This run uses the IHP SG13G2 PDK with a modified .lib file. The gates' delay, capacitance and power values were changed, so the results differ from those of the original IHP SG13G2. The other PDK files (.lef, .gds, wire RC) are unchanged.

**src/rtl/exec_unit.sv**
```systemverilog
// exec_unit: small multi-cycle ALU feeding a register-file write port and a
// carry-register write port. Single-cycle ADD/SUB/logic ops, bit-serial
// shifts and an optional shift-add multiplier.
// Build option: define ALU_MUL_EN to include the multiplier; without it op 7
// is accepted as a no-op that produces a WB cycle with both strobes low.
//
// state   | meaning
// --------+---------------------------------------------------------------
// ST_IDLE | waiting for an operation, in_ready high
// ST_CALC | iterating a shift or multiply, cnt_q counts remaining steps
// ST_WB   | one-cycle write-back, may accept the next operation
module exec_unit #(
   parameter int reg_width = 8,
   parameter int num_regs  = 12
) (
   input  logic                        clk,
   input  logic                        reset,
   input  logic                        in_valid,
   output logic                        in_ready,
   input  logic [2:0]                  op,
   input  logic [reg_width-1:0]        rs_val,
   input  logic [reg_width-1:0]        rt_val,
   input  logic [$clog2(num_regs)-1:0] rd_addr,
   output logic [$clog2(num_regs)-1:0] wb_rd_addr,
   output logic [reg_width-1:0]        wb_rd_in,
   output logic                        wb_reg_write,
   output logic [reg_width-1:0]        wb_car_in,
   output logic                        wb_car_write,
   output logic                        busy
);

   localparam int addr_w = $clog2(num_regs);
   localparam int cnt_w  = $clog2(reg_width + 8);

   localparam logic [2:0] OP_ADD = 3'd0;
   localparam logic [2:0] OP_SUB = 3'd1;
   localparam logic [2:0] OP_AND = 3'd2;
   localparam logic [2:0] OP_OR  = 3'd3;
   localparam logic [2:0] OP_XOR = 3'd4;
   localparam logic [2:0] OP_SHL = 3'd5;
   localparam logic [2:0] OP_SHR = 3'd6;
   localparam logic [2:0] OP_MUL = 3'd7;

   typedef enum logic [1:0] {
      ST_IDLE = 2'd0,
      ST_CALC = 2'd1,
      ST_WB   = 2'd2
   } state_t;

   state_t               state;
   logic [2:0]           op_q;
   logic [reg_width-1:0] a_q;
   logic [addr_w-1:0]    rd_q;
   logic [cnt_w-1:0]     cnt_q;

   logic [reg_width:0]   sum_ext;
   logic [reg_width:0]   diff_ext;
   logic [2:0]           shamt;
   logic [reg_width-1:0] acc_res;
   logic [reg_width-1:0] acc_car;
   logic                 acc_carw;
   logic                 acc_calc;
   logic                 acc_nop;
   logic [cnt_w-1:0]     acc_cnt;
   logic [reg_width-1:0] shift_next;

`ifdef ALU_MUL_EN
   // a_q holds the running high half, mlo_q the low half / remaining multiplier
   logic [reg_width-1:0] mcand_q;
   logic [reg_width-1:0] mlo_q;
   logic [reg_width:0]   mul_sum;
   logic [reg_width-1:0] mhi_next;
   logic [reg_width-1:0] mlo_next;

   // one shift-add step: add multiplicand if multiplier LSB set, shift product right
   always_comb begin
      mul_sum  = {1'b0, a_q} + (mlo_q[0] ? {1'b0, mcand_q} : '0);
      mhi_next = mul_sum[reg_width:1];
      mlo_next = {mul_sum[0], mlo_q[reg_width-1:1]};
   end
`endif

   // decode of the offered operation: single-cycle result or iteration setup
   always_comb begin
      sum_ext  = {1'b0, rs_val} + {1'b0, rt_val};
      diff_ext = {1'b0, rs_val} - {1'b0, rt_val};
      shamt    = rt_val[2:0];
      acc_res  = '0;
      acc_car  = '0;
      acc_carw = 1'b0;
      acc_calc = 1'b0;
      acc_nop  = 1'b0;
      acc_cnt  = cnt_w'(shamt);
      case (op)
         OP_ADD: begin
            acc_res  = sum_ext[reg_width-1:0];
            acc_car  = reg_width'(sum_ext[reg_width]);
            acc_carw = 1'b1;
         end
         OP_SUB: begin
            // the borrow out of the extended subtraction is exactly rs < rt
            acc_res  = diff_ext[reg_width-1:0];
            acc_car  = reg_width'(diff_ext[reg_width]);
            acc_carw = 1'b1;
         end
         OP_AND: acc_res = rs_val & rt_val;
         OP_OR:  acc_res = rs_val | rt_val;
         OP_XOR: acc_res = rs_val ^ rt_val;
         OP_SHL, OP_SHR: begin
            // a zero shift amount completes like any single-cycle op
            acc_res  = rs_val;
            acc_calc = (shamt != 3'd0);
         end
         default: begin
`ifdef ALU_MUL_EN
            acc_calc = 1'b1;
            acc_cnt  = cnt_w'(reg_width);
`else
            acc_nop  = 1'b1;
`endif
         end
      endcase
   end

   // one-bit logical shift step for the iterating shift
   always_comb begin
      shift_next = (op_q == OP_SHL) ? (a_q << 1) : (a_q >> 1);
   end

   // FSM, operand latches and registered write-back outputs
   always_ff @(posedge clk) begin
      if (reset) begin
         state        <= ST_IDLE;
         op_q         <= '0;
         a_q          <= '0;
         rd_q         <= '0;
         cnt_q        <= '0;
         wb_rd_addr   <= '0;
         wb_rd_in     <= '0;
         wb_reg_write <= 1'b0;
         wb_car_in    <= '0;
         wb_car_write <= 1'b0;
`ifdef ALU_MUL_EN
         mcand_q      <= '0;
         mlo_q        <= '0;
`endif
      end else begin
         wb_reg_write <= 1'b0;
         wb_car_write <= 1'b0;
         case (state)
            ST_CALC: begin
               cnt_q <= cnt_q - 1'b1;
               a_q   <= shift_next;
`ifdef ALU_MUL_EN
               if (op_q == OP_MUL) begin
                  a_q   <= mhi_next;
                  mlo_q <= mlo_next;
               end
`endif
               if (cnt_q == cnt_w'(1)) begin
                  state        <= ST_WB;
                  wb_rd_addr   <= rd_q;
                  wb_reg_write <= (rd_q != '0);
                  wb_rd_in     <= shift_next;
`ifdef ALU_MUL_EN
                  if (op_q == OP_MUL) begin
                     wb_rd_in     <= mlo_next;
                     wb_car_in    <= mhi_next;
                     wb_car_write <= 1'b1;
                  end
`endif
               end
            end
            default: begin
               // IDLE and WB both accept; an unused encoding behaves as IDLE
               if (in_valid) begin
                  op_q  <= op;
                  a_q   <= rs_val;
                  rd_q  <= rd_addr;
                  cnt_q <= acc_cnt;
`ifdef ALU_MUL_EN
                  mcand_q <= rs_val;
                  mlo_q   <= rt_val;
                  if (op == OP_MUL) a_q <= '0;
`endif
                  if (acc_calc) begin
                     state <= ST_CALC;
                  end else begin
                     state <= ST_WB;
                     if (!acc_nop) begin
                        wb_rd_addr   <= rd_addr;
                        wb_rd_in     <= acc_res;
                        wb_reg_write <= (rd_addr != '0);
                        if (acc_carw) begin
                           wb_car_in    <= acc_car;
                           wb_car_write <= 1'b1;
                        end
                     end
                  end
               end else begin
                  state <= ST_IDLE;
               end
            end
         endcase
      end
   end

   assign in_ready = (state != ST_CALC);
   assign busy     = (state != ST_IDLE);

endmodule

```
**config.mk**
```make
export PLATFORM = ihp-sg13g2
export DESIGN_NAME = exec_unit
export DESIGN_NICKNAME = d
export VERILOG_FILES = /design/src/rtl/exec_unit.sv
export SDC_FILE = /design/constraint.sdc
export NUM_CORES = 1
export LEC_CHECK = 0
export BUFFER_PORTS_ARGS = -buffer_cell sg13g2_buf_2
export CORE_AREA = 18 18 172 175
export DETAILED_ROUTE_END_ITERATION = 7
export DIE_AREA = 0 0 190 193
export LIB_FILES = /design/modified/sg13g2_stdcell_typ_1p20V_25C.lib
export REMOVE_ABC_BUFFERS = 1
export SLEW_MARGIN = 15
export SYNTH_ARGS = -nofsm -noshare
export SYNTH_HDL_FRONTEND = slang
export SYNTH_SLANG_ARGS = --single-unit
```
**constraint.sdc**
```tcl
create_clock -name clk -period 2.4 [get_ports clk]
set_input_delay 0.24 -clock clk [delete_from_list [all_inputs] [get_ports clk]]
set_output_delay 0.24 -clock clk [all_outputs]
set_load 0.01 [all_outputs]
```
**ihp-sg13g2_excerpts/config.mk**
```make
# Some lines of ihp-sg13g2/config.mk
# A value set with ?= is a default, which the design's own settings replace.
export DONT_USE_CELLS += \
sg13g2_lgcp_1 \
sg13g2_sighold \
sg13g2_slgcp_1 \
sg13g2_dfrbp_2
export IO_PLACER_V ?= Metal2
export IO_PLACER_H ?= Metal3
export CORE_MARGIN ?= 17.5
export PLACE_DENSITY ?= 0.65
export MIN_ROUTING_LAYER    ?= Metal2
export MAX_ROUTING_LAYER    ?= Metal5
```
**ihp-sg13g2_excerpts/tech.lef**
```lef
# Some lines of ihp-sg13g2/lef/sg13g2_tech.lef
LAYER Metal1
  TYPE ROUTING ;
  DIRECTION HORIZONTAL ;
  PITCH 0.42 ;
  WIDTH 0.16 ;
END Metal1
LAYER Metal2
  TYPE ROUTING ;
  DIRECTION VERTICAL ;
  PITCH 0.48 ;
  WIDTH 0.20 ;
END Metal2
LAYER Metal3
  TYPE ROUTING ;
  DIRECTION HORIZONTAL ;
  PITCH 0.42 ;
  WIDTH 0.20 ;
END Metal3
LAYER Metal4
  TYPE ROUTING ;
  DIRECTION VERTICAL ;
  PITCH 0.48 ;
  WIDTH 0.20 ;
END Metal4
LAYER Metal5
  TYPE ROUTING ;
  DIRECTION HORIZONTAL ;
  PITCH 0.42 ;
  WIDTH 0.20 ;
END Metal5
# Some lines of ihp-sg13g2/lef/sg13g2_stdcell.lef
SITE CoreSite
  CLASS CORE ;
  SIZE 0.48 BY 3.78 ;
END CoreSite
```
**ihp-sg13g2_excerpts/setRC.tcl**
```tcl
# Some lines of ihp-sg13g2/setRC.tcl
# Resistance in kohm and capacitance in pF, per um of wire. Final timing uses extracted values instead.
set_layer_rc -layer Metal2 -resistance 2.53519E-03 -capacitance 1.69121E-04
set_layer_rc -layer Metal3 -resistance 1.54329E-03 -capacitance 1.82832E-04
set_layer_rc -layer Metal4 -resistance 6.31424E-04 -capacitance 1.66454E-04
set_layer_rc -layer Metal5 -resistance 6.84051E-04 -capacitance 8.57431E-05
set_wire_rc -signal -resistance 2.07259E-03 -capacitance 1.73072E-04
set_wire_rc -clock -resistance 2.48603E-03 -capacitance 1.44812E-04
```
**ihp-sg13g2_excerpts/modified/cells.lib**
```liberty
/* modified .lib (not the original values) */
/* Excerpt of the modified library that the flow read. Cells: for some kinds of gate, the type with
   the most total area after synthesis. It also covers part of the worst setup path after synthesis.
   Some of that path's arcs have their delay table, with only the index points near the path's slews
   and loads. Where several tables fit an arc's edges, the slowest sets its delay; tables that set
   no delay on this path are left out. Further tables are examples, with their first few index
   points only. Other cells, attributes and tables are omitted. */
/* /design/modified/sg13g2_stdcell_typ_1p20V_25C.lib (modified) */
library (sg13g2_stdcell_typ_1p20V_25C) {
  delay_model : table_lookup;
  capacitive_load_unit (1,pf);
  leakage_power_unit : "1pW";
  time_unit : "1ns";
  voltage_unit : "1V";
  nom_voltage : 1.2;
  power_lut_template (POWER_7x7ds1) {
    variable_1 : input_transition_time;
    variable_2 : total_output_net_capacitance;
  }
  lu_table_template (TIMING_DELAY_7x7ds1) {
    variable_1 : input_net_transition;
    variable_2 : total_output_net_capacitance;
  }
  power_lut_template (passive_POWER_7x1ds1) {
    variable_1 : input_transition_time;
  }
  cell (sg13g2_a21oi_1) {
    area : 9.072;
    cell_leakage_power : 73.2653;
    pin (Y) {
      direction : "output";
      function : "!((A1*A2)+B1)";
      max_capacitance : 0.3;
      internal_power () {
        related_pin : "B1";
        rise_power (POWER_7x7ds1) {
          index_1 ("0.0186, 0.0966");
          index_2 ("0.001, 0.0234, 0.039");
          values ( \
            "0.00275597, 0.00330585, 0.00325512", \
            "0.00268293, 0.00300001, 0.00305904" \
          );
        }
      }
    }
    pin (A1) {
      direction : "input";
      capacitance : 0.00244128;
    }
    pin (A2) {
      direction : "input";
      capacitance : 0.00247009;
    }
    pin (B1) {
      direction : "input";
      capacitance : 0.00233141;
    }
  }
  cell (sg13g2_a221oi_1) {
    area : 14.5152;
    pin (Y) {
      direction : "output";
      function : "!((A1*A2)+(B1*B2)+C1)";
      max_capacitance : 0.3;
      timing () {
        related_pin : "A2";
        timing_sense : negative_unate;
        timing_type : combinational;
        when : "(A1 * !B1 * !B2 * !C1)";
        cell_fall (TIMING_DELAY_7x7ds1) {
          index_1 ("0.0186, 0.0966, 0.174");
          index_2 ("0.001, 0.0234, 0.039");
          values ( \
            "0.064035, 0.180165, 0.256179", \
            "0.102536, 0.223487, 0.29979", \
            "0.130006, 0.262247, 0.340787" \
          );
        }
      }
    }
    pin (A1) {
      direction : "input";
      capacitance : 0.00240291;
    }
    pin (A2) {
      direction : "input";
      capacitance : 0.002432;
    }
    pin (B1) {
      direction : "input";
      capacitance : 0.00236887;
    }
    pin (B2) {
      direction : "input";
      capacitance : 0.00244668;
    }
    pin (C1) {
      direction : "input";
      capacitance : 0.00231328;
    }
  }
  cell (sg13g2_and2_1) {
    area : 9.072;
    cell_leakage_power : 86.6943;
    pin (X) {
      direction : "output";
      function : "(A*B)";
      max_capacitance : 0.3;
    }
    pin (A) {
      direction : "input";
      capacitance : 0.00213575;
    }
    pin (B) {
      direction : "input";
      capacitance : 0.00213034;
    }
  }
  cell (sg13g2_and2_2) {
    area : 10.8864;
    pin (X) {
      direction : "output";
      function : "(A*B)";
      max_capacitance : 0.6;
      timing () {
        related_pin : "B";
        timing_sense : positive_unate;
        timing_type : combinational;
        cell_fall (TIMING_DELAY_7x7ds1) {
          index_1 ("0.0186, 0.0966");
          index_2 ("0.001, 0.0468");
          values ( \
            "0.12292, 0.229632", \
            "0.188341, 0.296485" \
          );
        }
      }
    }
    pin (A) {
      direction : "input";
      capacitance : 0.00213246;
    }
    pin (B) {
      direction : "input";
      capacitance : 0.0021447;
    }
  }
  cell (sg13g2_buf_1) {
    area : 7.2576;
    cell_leakage_power : 104.801;
    pin (X) {
      direction : "output";
      function : "A";
      max_capacitance : 0.3;
    }
    pin (A) {
      direction : "input";
      capacitance : 0.002535;
    }
  }
  cell (sg13g2_buf_8) {
    area : 23.5872;
    pin (X) {
      direction : "output";
      function : "A";
      max_capacitance : 2.4;
      timing () {
        related_pin : "A";
        timing_sense : positive_unate;
        timing_type : combinational;
        cell_fall (TIMING_DELAY_7x7ds1) {
          index_1 ("0.0186, 0.0966, 0.174");
          index_2 ("0.001, 0.1872");
          values ( \
            "0.0579975, 0.118297", \
            "0.0921822, 0.153595", \
            "0.114942, 0.178346" \
          );
        }
      }
    }
    pin (A) {
      direction : "input";
      capacitance : 0.00959367;
    }
  }
  cell (sg13g2_dfrbpq_1) {
    area : 48.9888;
    cell_leakage_power : 234.837;
    pin (Q) {
      direction : "output";
      function : "IQ";
      max_capacitance : 0.3;
      timing () {
        related_pin : "CLK";
        timing_sense : non_unate;
        timing_type : rising_edge;
        cell_rise (TIMING_DELAY_7x7ds1) {
          index_1 ("0.0186, 0.0966");
          index_2 ("0.001, 0.0234, 0.039");
          values ( \
            "0.157875, 0.223772, 0.267521", \
            "0.195822, 0.262299, 0.306165" \
          );
        }
      }
    }
    pin (CLK) {
      direction : "input";
      capacitance : 0.00329592;
      internal_power () {
        rise_power (passive_POWER_7x1ds1) {
          index_1 ("0.0186, 0.0966");
          values ( \
            "0.0104945, 0.0101275" \
          );
        }
      }
    }
    pin (D) {
      direction : "input";
      capacitance : 0.00168935;
    }
    pin (RESET_B) {
      direction : "input";
      capacitance : 0.00605313;
    }
    ff (IQ,IQN) {
      clear : "RESET_B'";
      clocked_on : "CLK";
      next_state : "D";
    }
  }
  cell (sg13g2_inv_1) {
    area : 5.4432;
    cell_leakage_power : 59.223;
    pin (Y) {
      direction : "output";
      function : "!(A)";
      max_capacitance : 0.3;
      timing () {
        related_pin : "A";
        timing_sense : negative_unate;
        timing_type : combinational;
        cell_rise (TIMING_DELAY_7x7ds1) {
          index_1 ("0.0186, 0.0966, 0.174");
          index_2 ("0.001, 0.0234, 0.039");
          values ( \
            "0.0187139, 0.0772562, 0.116605", \
            "0.0362484, 0.115915, 0.156831", \
            "0.045008, 0.146537, 0.192226" \
          );
        }
      }
    }
    pin (A) {
      direction : "input";
      capacitance : 0.00263805;
    }
  }
  cell (sg13g2_mux2_1) {
    area : 18.144;
    cell_leakage_power : 130.56;
    pin (X) {
      direction : "output";
      function : "(!S*A0)+(S*A1)";
      max_capacitance : 0.3;
      timing () {
        related_pin : "S";
        timing_sense : negative_unate;
        timing_type : combinational;
        when : "(A0 * !A1)";
        cell_rise (TIMING_DELAY_7x7ds1) {
          index_1 ("0.0186, 0.0966");
          index_2 ("0.001, 0.0234, 0.039");
          values ( \
            "0.172187, 0.275358, 0.340446", \
            "0.221806, 0.325131, 0.39024" \
          );
        }
      }
    }
    pin (A0) {
      direction : "input";
      capacitance : 0.00266933;
    }
    pin (A1) {
      direction : "input";
      capacitance : 0.00276923;
    }
    pin (S) {
      direction : "input";
      capacitance : 0.0048483;
    }
  }
  cell (sg13g2_nand2_1) {
    area : 7.2576;
    cell_leakage_power : 50.3723;
    pin (Y) {
      direction : "output";
      function : "!(A*B)";
      max_capacitance : 0.3;
      timing () {
        related_pin : "A";
        timing_sense : negative_unate;
        timing_type : combinational;
        cell_rise (TIMING_DELAY_7x7ds1) {
          index_1 ("0.0186, 0.0966");
          index_2 ("0.001, 0.0234, 0.039");
          values ( \
            "0.0356673, 0.136371, 0.204251", \
            "0.0686178, 0.203335, 0.273637" \
          );
        }
      }
      internal_power () {
        related_pin : "B";
        rise_power (POWER_7x7ds1) {
          index_1 ("0.0186, 0.0966, 0.174");
          index_2 ("0.001, 0.0234, 0.039");
          values ( \
            "0.00197569, 0.00212513, 0.00210013", \
            "0.00182118, 0.00198725, 0.00199251", \
            "0.00193902, 0.00192479, 0.00196238" \
          );
        }
      }
    }
    pin (A) {
      direction : "input";
      capacitance : 0.00323224;
    }
    pin (B) {
      direction : "input";
      capacitance : 0.00333549;
    }
  }
  cell (sg13g2_nor2_1) {
    area : 7.2576;
    cell_leakage_power : 68.8265;
    pin (Y) {
      direction : "output";
      function : "!(A+B)";
      max_capacitance : 0.3;
      timing () {
        related_pin : "A";
        timing_sense : negative_unate;
        timing_type : combinational;
        cell_rise (TIMING_DELAY_7x7ds1) {
          index_1 ("0.0186, 0.0966, 0.174");
          index_2 ("0.001, 0.0234, 0.039");
          values ( \
            "0.0482401, 0.198855, 0.3021", \
            "0.0754522, 0.234646, 0.338239", \
            "0.0902382, 0.265875, 0.37079" \
          );
        }
      }
    }
    pin (A) {
      direction : "input";
      capacitance : 0.00380085;
    }
    pin (B) {
      direction : "input";
      capacitance : 0.00364882;
    }
  }
  cell (sg13g2_o21ai_1) {
    area : 9.072;
    cell_leakage_power : 55.7216;
    pin (Y) {
      direction : "output";
      function : "!((A1+A2)*B1)";
      max_capacitance : 0.3;
      timing () {
        related_pin : "A1";
        timing_sense : negative_unate;
        timing_type : combinational;
        cell_rise (TIMING_DELAY_7x7ds1) {
          index_1 ("0.0186, 0.0966");
          index_2 ("0.001, 0.0234");
          values ( \
            "0.0748625, 0.250462", \
            "0.10679, 0.286756" \
          );
        }
      }
    }
    pin (A1) {
      direction : "input";
      capacitance : 0.00330412;
    }
    pin (A2) {
      direction : "input";
      capacitance : 0.00327379;
    }
    pin (B1) {
      direction : "input";
      capacitance : 0.00314544;
    }
  }
  cell (sg13g2_or2_1) {
    area : 9.072;
    cell_leakage_power : 54.0006;
    pin (X) {
      direction : "output";
      function : "(A+B)";
      max_capacitance : 0.3;
    }
    pin (A) {
      direction : "input";
      capacitance : 0.00293781;
    }
    pin (B) {
      direction : "input";
      capacitance : 0.00273357;
    }
  }
  cell (sg13g2_or3_1) {
    area : 12.7008;
    pin (X) {
      direction : "output";
      function : "(A+B+C)";
      max_capacitance : 0.3;
      timing () {
        related_pin : "A";
        timing_sense : positive_unate;
        timing_type : combinational;
        cell_fall (TIMING_DELAY_7x7ds1) {
          index_1 ("0.0186, 0.0966, 0.174");
          index_2 ("0.001, 0.0234");
          values ( \
            "0.196788, 0.307705", \
            "0.23676, 0.347907", \
            "0.264664, 0.377561" \
          );
        }
      }
    }
    pin (A) {
      direction : "input";
      capacitance : 0.00308713;
    }
    pin (B) {
      direction : "input";
      capacitance : 0.00300788;
    }
    pin (C) {
      direction : "input";
      capacitance : 0.00285967;
    }
  }
  cell (sg13g2_tiehi) {
    area : 7.2576;
    cell_leakage_power : 38.3236;
    pin (L_HI) {
      direction : "output";
      function : "1";
    }
  }
  cell (sg13g2_xnor2_1) {
    area : 14.5152;
    cell_leakage_power : 116.86;
    pin (Y) {
      direction : "output";
      function : "!(A^B)";
      max_capacitance : 0.3;
      timing () {
        related_pin : "A";
        timing_sense : non_unate;
        timing_type : combinational;
        cell_rise (TIMING_DELAY_7x7ds1) {
          index_1 ("0.0186, 0.0966");
          index_2 ("0.001, 0.0234, 0.039");
          values ( \
            "0.0511323, 0.17523, 0.259766", \
            "0.0770215, 0.205468, 0.290346" \
          );
        }
      }
    }
    pin (A) {
      direction : "input";
      capacitance : 0.00567801;
    }
    pin (B) {
      direction : "input";
      capacitance : 0.00513919;
    }
  }
}
```
The following results are with the modified .lib, not the original.
# --- The excerpt's cells in the synthesized netlist ---
synth_cells_by_type:
  columns: ["cell", "count", "total_area_um2"]
  rows:
  - ["dfrbpq_1", 36, 1763.6]
  - ["nand2_1", 72, 522.5]
  - ["a21oi_1", 50, 453.6]
  - ["o21ai_1", 47, 426.4]
  - ["nor2_1", 43, 312.1]
  - ["a221oi_1", 20, 290.3]
  - ["buf_1", 40, 290.3]
  - ["mux2_1", 13, 235.9]
  - ["xnor2_1", 12, 174.2]
  - ["and2_1", 11, 99.8]
  - ["or2_1", 11, 99.8]
  - ["inv_1", 18, 98.0]
  - ["buf_8", 2, 47.2]
  - ["or3_1", 2, 25.4]
  - ["and2_2", 2, 21.8]
  - ["tiehi", 1, 7.3]
  - ["types not in the excerpt (17)", 94, 983.1]
  - ["all cells", 474, 5851.1]

# --- Worst setup path after synthesis, arc by arc ---
# OpenSTA, ideal clock, no wires.
synth_path_start:
  path_type: "input to register"
  input_arrival_ns: 0.2400
synth_path_arcs:
  columns: ["cell", "pins", "edges", "input_slew_ns", "output_load_pF", "cell_delay_ns"]
  rows:
  - ["buf_8", "A to X", "fall to fall", 0.0000, 0.0289, 0.0588]
  - ["and2_2", "B to X", "fall to fall", 0.0237, 0.0087, 0.1451]
  - ["a221oi_1", "B2 to Y", "fall to rise", 0.0489, 0.0111, 0.2420]
  - ["a22oi_1", "A2 to Y", "rise to fall", 0.2394, 0.0031, 0.1427]
  - ["or3_1", "A to X", "fall to fall", 0.0831, 0.0123, 0.2860]
  - ["mux2_1", "S to X", "fall to rise", 0.0921, 0.0025, 0.2257]
  - ["a221oi_1", "A2 to Y", "rise to fall", 0.0473, 0.0024, 0.0855]
  - ["a221oi_1", "A2 to Y", "fall to rise", 0.1134, 0.0017, 0.1850]
synth_path_end:
  arrival_time_ns: 1.6108
  required_ns: 2.2540
  slack_ns: 0.6432

The following results are with the modified .lib, not the original.
==> reports/metrics.yaml <==
detailed_routing:
  drtIter0Drc: 160
  vias: 3419
  dr.pass1.iters: 4
  top_layer_used: "Metal5"
  wl_per_cell_um: 25.1
  wirelength_metal2_um: 6890
  routed-wl-metal3_um: 6760
  drc: 0
  postRouteAntennaNets: 0
  wl_metal4_um: 534
  viasPerCell: 6.04
  drt_wl_total_um: 14200
setup_path:
  critical_path.cell_chain: "buf_2, buf_1, nand3_1, and4_1, a22oi_1, or3_1, mux2_1, a221oi_1, a221oi_1"
  slowest_delay_ps: 370
  critPathTopFamily: "simple AND/OR/NAND/NOR gates"
  critPathMaxFanout: 7
  worstSetupEndpointType: "flip-flop"
  startpoint_type: "input port"
  crit_required_ps: 2420
  arrival_ps: 1910
  cp_slowest_cell: "and4_1"
  cpMostUsedCell: "a221oi_1"
  worst-path-buf-inv: 2
  crit_type: "input port to flip-flop"
synthesis:
  yosysWarnings: 1
  synth.ff_latch_count: 36
  avgSynthCellArea_um2: 12.3
  synth_compound_area_share_pct: 23.2
  synthMuxAreaShare_pct: 4.03
  ys_seq_area_share_pct: 30.1
  yosys.area_share.xor_xnor_pct: 3.47
  synth_cells: 474
  syn_area_um2: 5850
  yosys.area_share.simple_pct: 29.5
  synth_flop_cell: "dfrbpq_1"
  ys_types: 33
  synth_comb_area_leader: "simple AND/OR/NAND/NOR gates"
floorplanning:
  die_width_um: 190
  core_area_um2: 23800
  rows: 41
  die_height_um: 193
  io_pins: 50
  nWellTaps: 0
  initial_core_util_pct: 24.6
  die-area_um2: 36700
cells_and_area:
  area_delta_synth_final_pct: 14.0
  nNetsFinal: 590
  drive_gt1_share_pct: 10.6
  diodes: 0
  final_cells: 566
  final_cell_area_um2: 6670
  fill_cells: 1656
timing:
  hold_viol_final: 0
  drv_slew: 0
  relSlewSlack_pct: 82.7
  setup_viol: 0
  timing.final.crit_share_pct: 79.0
  worst_pin_slew_ps: 435
  finalClockSkew_ps: 3.54
  tns_ps: 0
  max_freq_mhz: 528
  drv_fanout: 0
  fin_crit_ps: 1900
  hold_slack_ps: 235
  rsz0062_at_grt: "false"
placed_design:
  io_buffers: 42
  gp_congestion: 0.475
  dp_hpwl_um: 11600
  placed_area_um2: 6420
  placed_cells: 553
grt:
  grt_start_max_net_pins: 9
  track_usage_pct: 5.26
  first_global_vias: 3417
  antenna_found_initial: 0
  grt_pass1_wl_um: 22100
  grt-ovfl-total: 0
cts:
  cts.clk_slew.worst_paths_ps: 30
  ctsResizeCount: 0
  cts_hold_buf: 0
  cts_tree: "done"
  root_buffer: "buf_8"
  cts_setup_buffers: 0
  clock_path_buffers: 2
  cts-htree-levels: 3
  cts.sinks: 36
  cts_buffers: 9
  clk_latency_ps: 160
power:
  finalPower_uw: 1720
  power_density_nw_per_um2: 258
  power.leakage_uw: 0.722
  ir_drop_v: 0.00564
status:
  status: "finished, final reports clean"
min_path:
  min_path_type: "input port to flip-flop"
flow_run:
  max-cap-violations: 0
==> layout make-up <==
cell class	count	area, um2	area share [%]
clock buffers	13	249	3.73
inverters	19	105	1.58
repair buffers	88	719	10.8
multi-input cells	367	3520	52.8
tie cells	43	312	4.68
flip-flops and latches	36	1760	26.4
==> placed cells by master (no fill, tap or decap), drive strengths merged, types with 3 or more instances in the layout <==
cell      n
a21o      7
a21oi    50
a221oi   20
a22oi     9
and2     13
buf     101
dfrbpq   36
inv      19
mux2     13
nand2    72
nand2b   11
nand3    20
nand3b    3
nand4     4
nor2     43
nor2b     9
nor3     12
o21ai    47
or2      11
tiehi    36
tielo     7
xnor2    12
==> state kept, by name, indices dropped and copies added, names as in the netlist <==
name	count
a_q	8
wb_rd_in	8
cnt_q	4
rd_q	4
wb_rd_addr	4
op_q	3
state	2
wb_car_in	1
wb_car_write	1
wb_reg_write	1
==> cells in the mapped netlist (3+ instances only) <==
library cell | n | share of area (%)
nor3_1 | 12 | 1.9
mux2_1 | 13 | 4.0
buf_2 | 7 | 1.1
nand4_1 | 4 | 0.74
a221oi_1 | 20 | 5.0
dfrbpq_1 | 36 | 30
nand2_1 | 72 | 8.9
a22oi_1 | 9 | 1.7
nand2b_1 | 11 | 1.7
inv_1 | 18 | 1.7
nand3_1 | 20 | 3.1
xnor2_1 | 12 | 3.0
nor2b_1 | 9 | 1.4
nand3b_1 | 3 | 0.65
nor2_1 | 43 | 5.3
buf_1 | 40 | 5.0
a21oi_1 | 50 | 7.8
a21o_1 | 7 | 1.5
o21ai_1 | 47 | 7.3
and2_1 | 11 | 1.7
or2_1 | 11 | 1.7
==> power breakdown <==
group	internal [uW]	switching, uW
clock	353	188
sequential	824	17.7
combinational	140	197
==> stage by stage <==
stage | utilization (%) | worst slack, ps
after CTS | 28.0 | 509
after detailed placement | 27.0 | 355
after global routing | 28.0 | 322
after floorplan | - | -92.6
final | 28.0 | 505
after global placement | 27.0 | 408
==> path summary, 6_finish.rpt <==
path,startpoint,end,slack (ps),cells past startpoint
worst min register to register,wb_car_in[0],wb_car_in[0],320,2
worst max-delay path,rt_val[2],wb_rd_in[7],500,9
worst max register to register,state[0],wb_rd_in[7],520,9
worst min-delay path,reset,wb_rd_addr[3],230,2
==> metal layers <==
layer   track usage [%]  vias up
Metal2             12.6     1548
Metal3             8.85       75
Metal1                -     1794
Metal5                0        -
Metal4                0        2
==> cell families (layout without fill, tap and decap cells) <==
logic type | after synthesis | count (layout)
simple gates | 207 | 207
other cells | 2 | 43
xor+xnor | 14 | 14
buf+inv | 69 | 120
mux | 13 | 13
flops | 36 | 36
compound gates | 133 | 133
(Power assumes the default switching activity.)
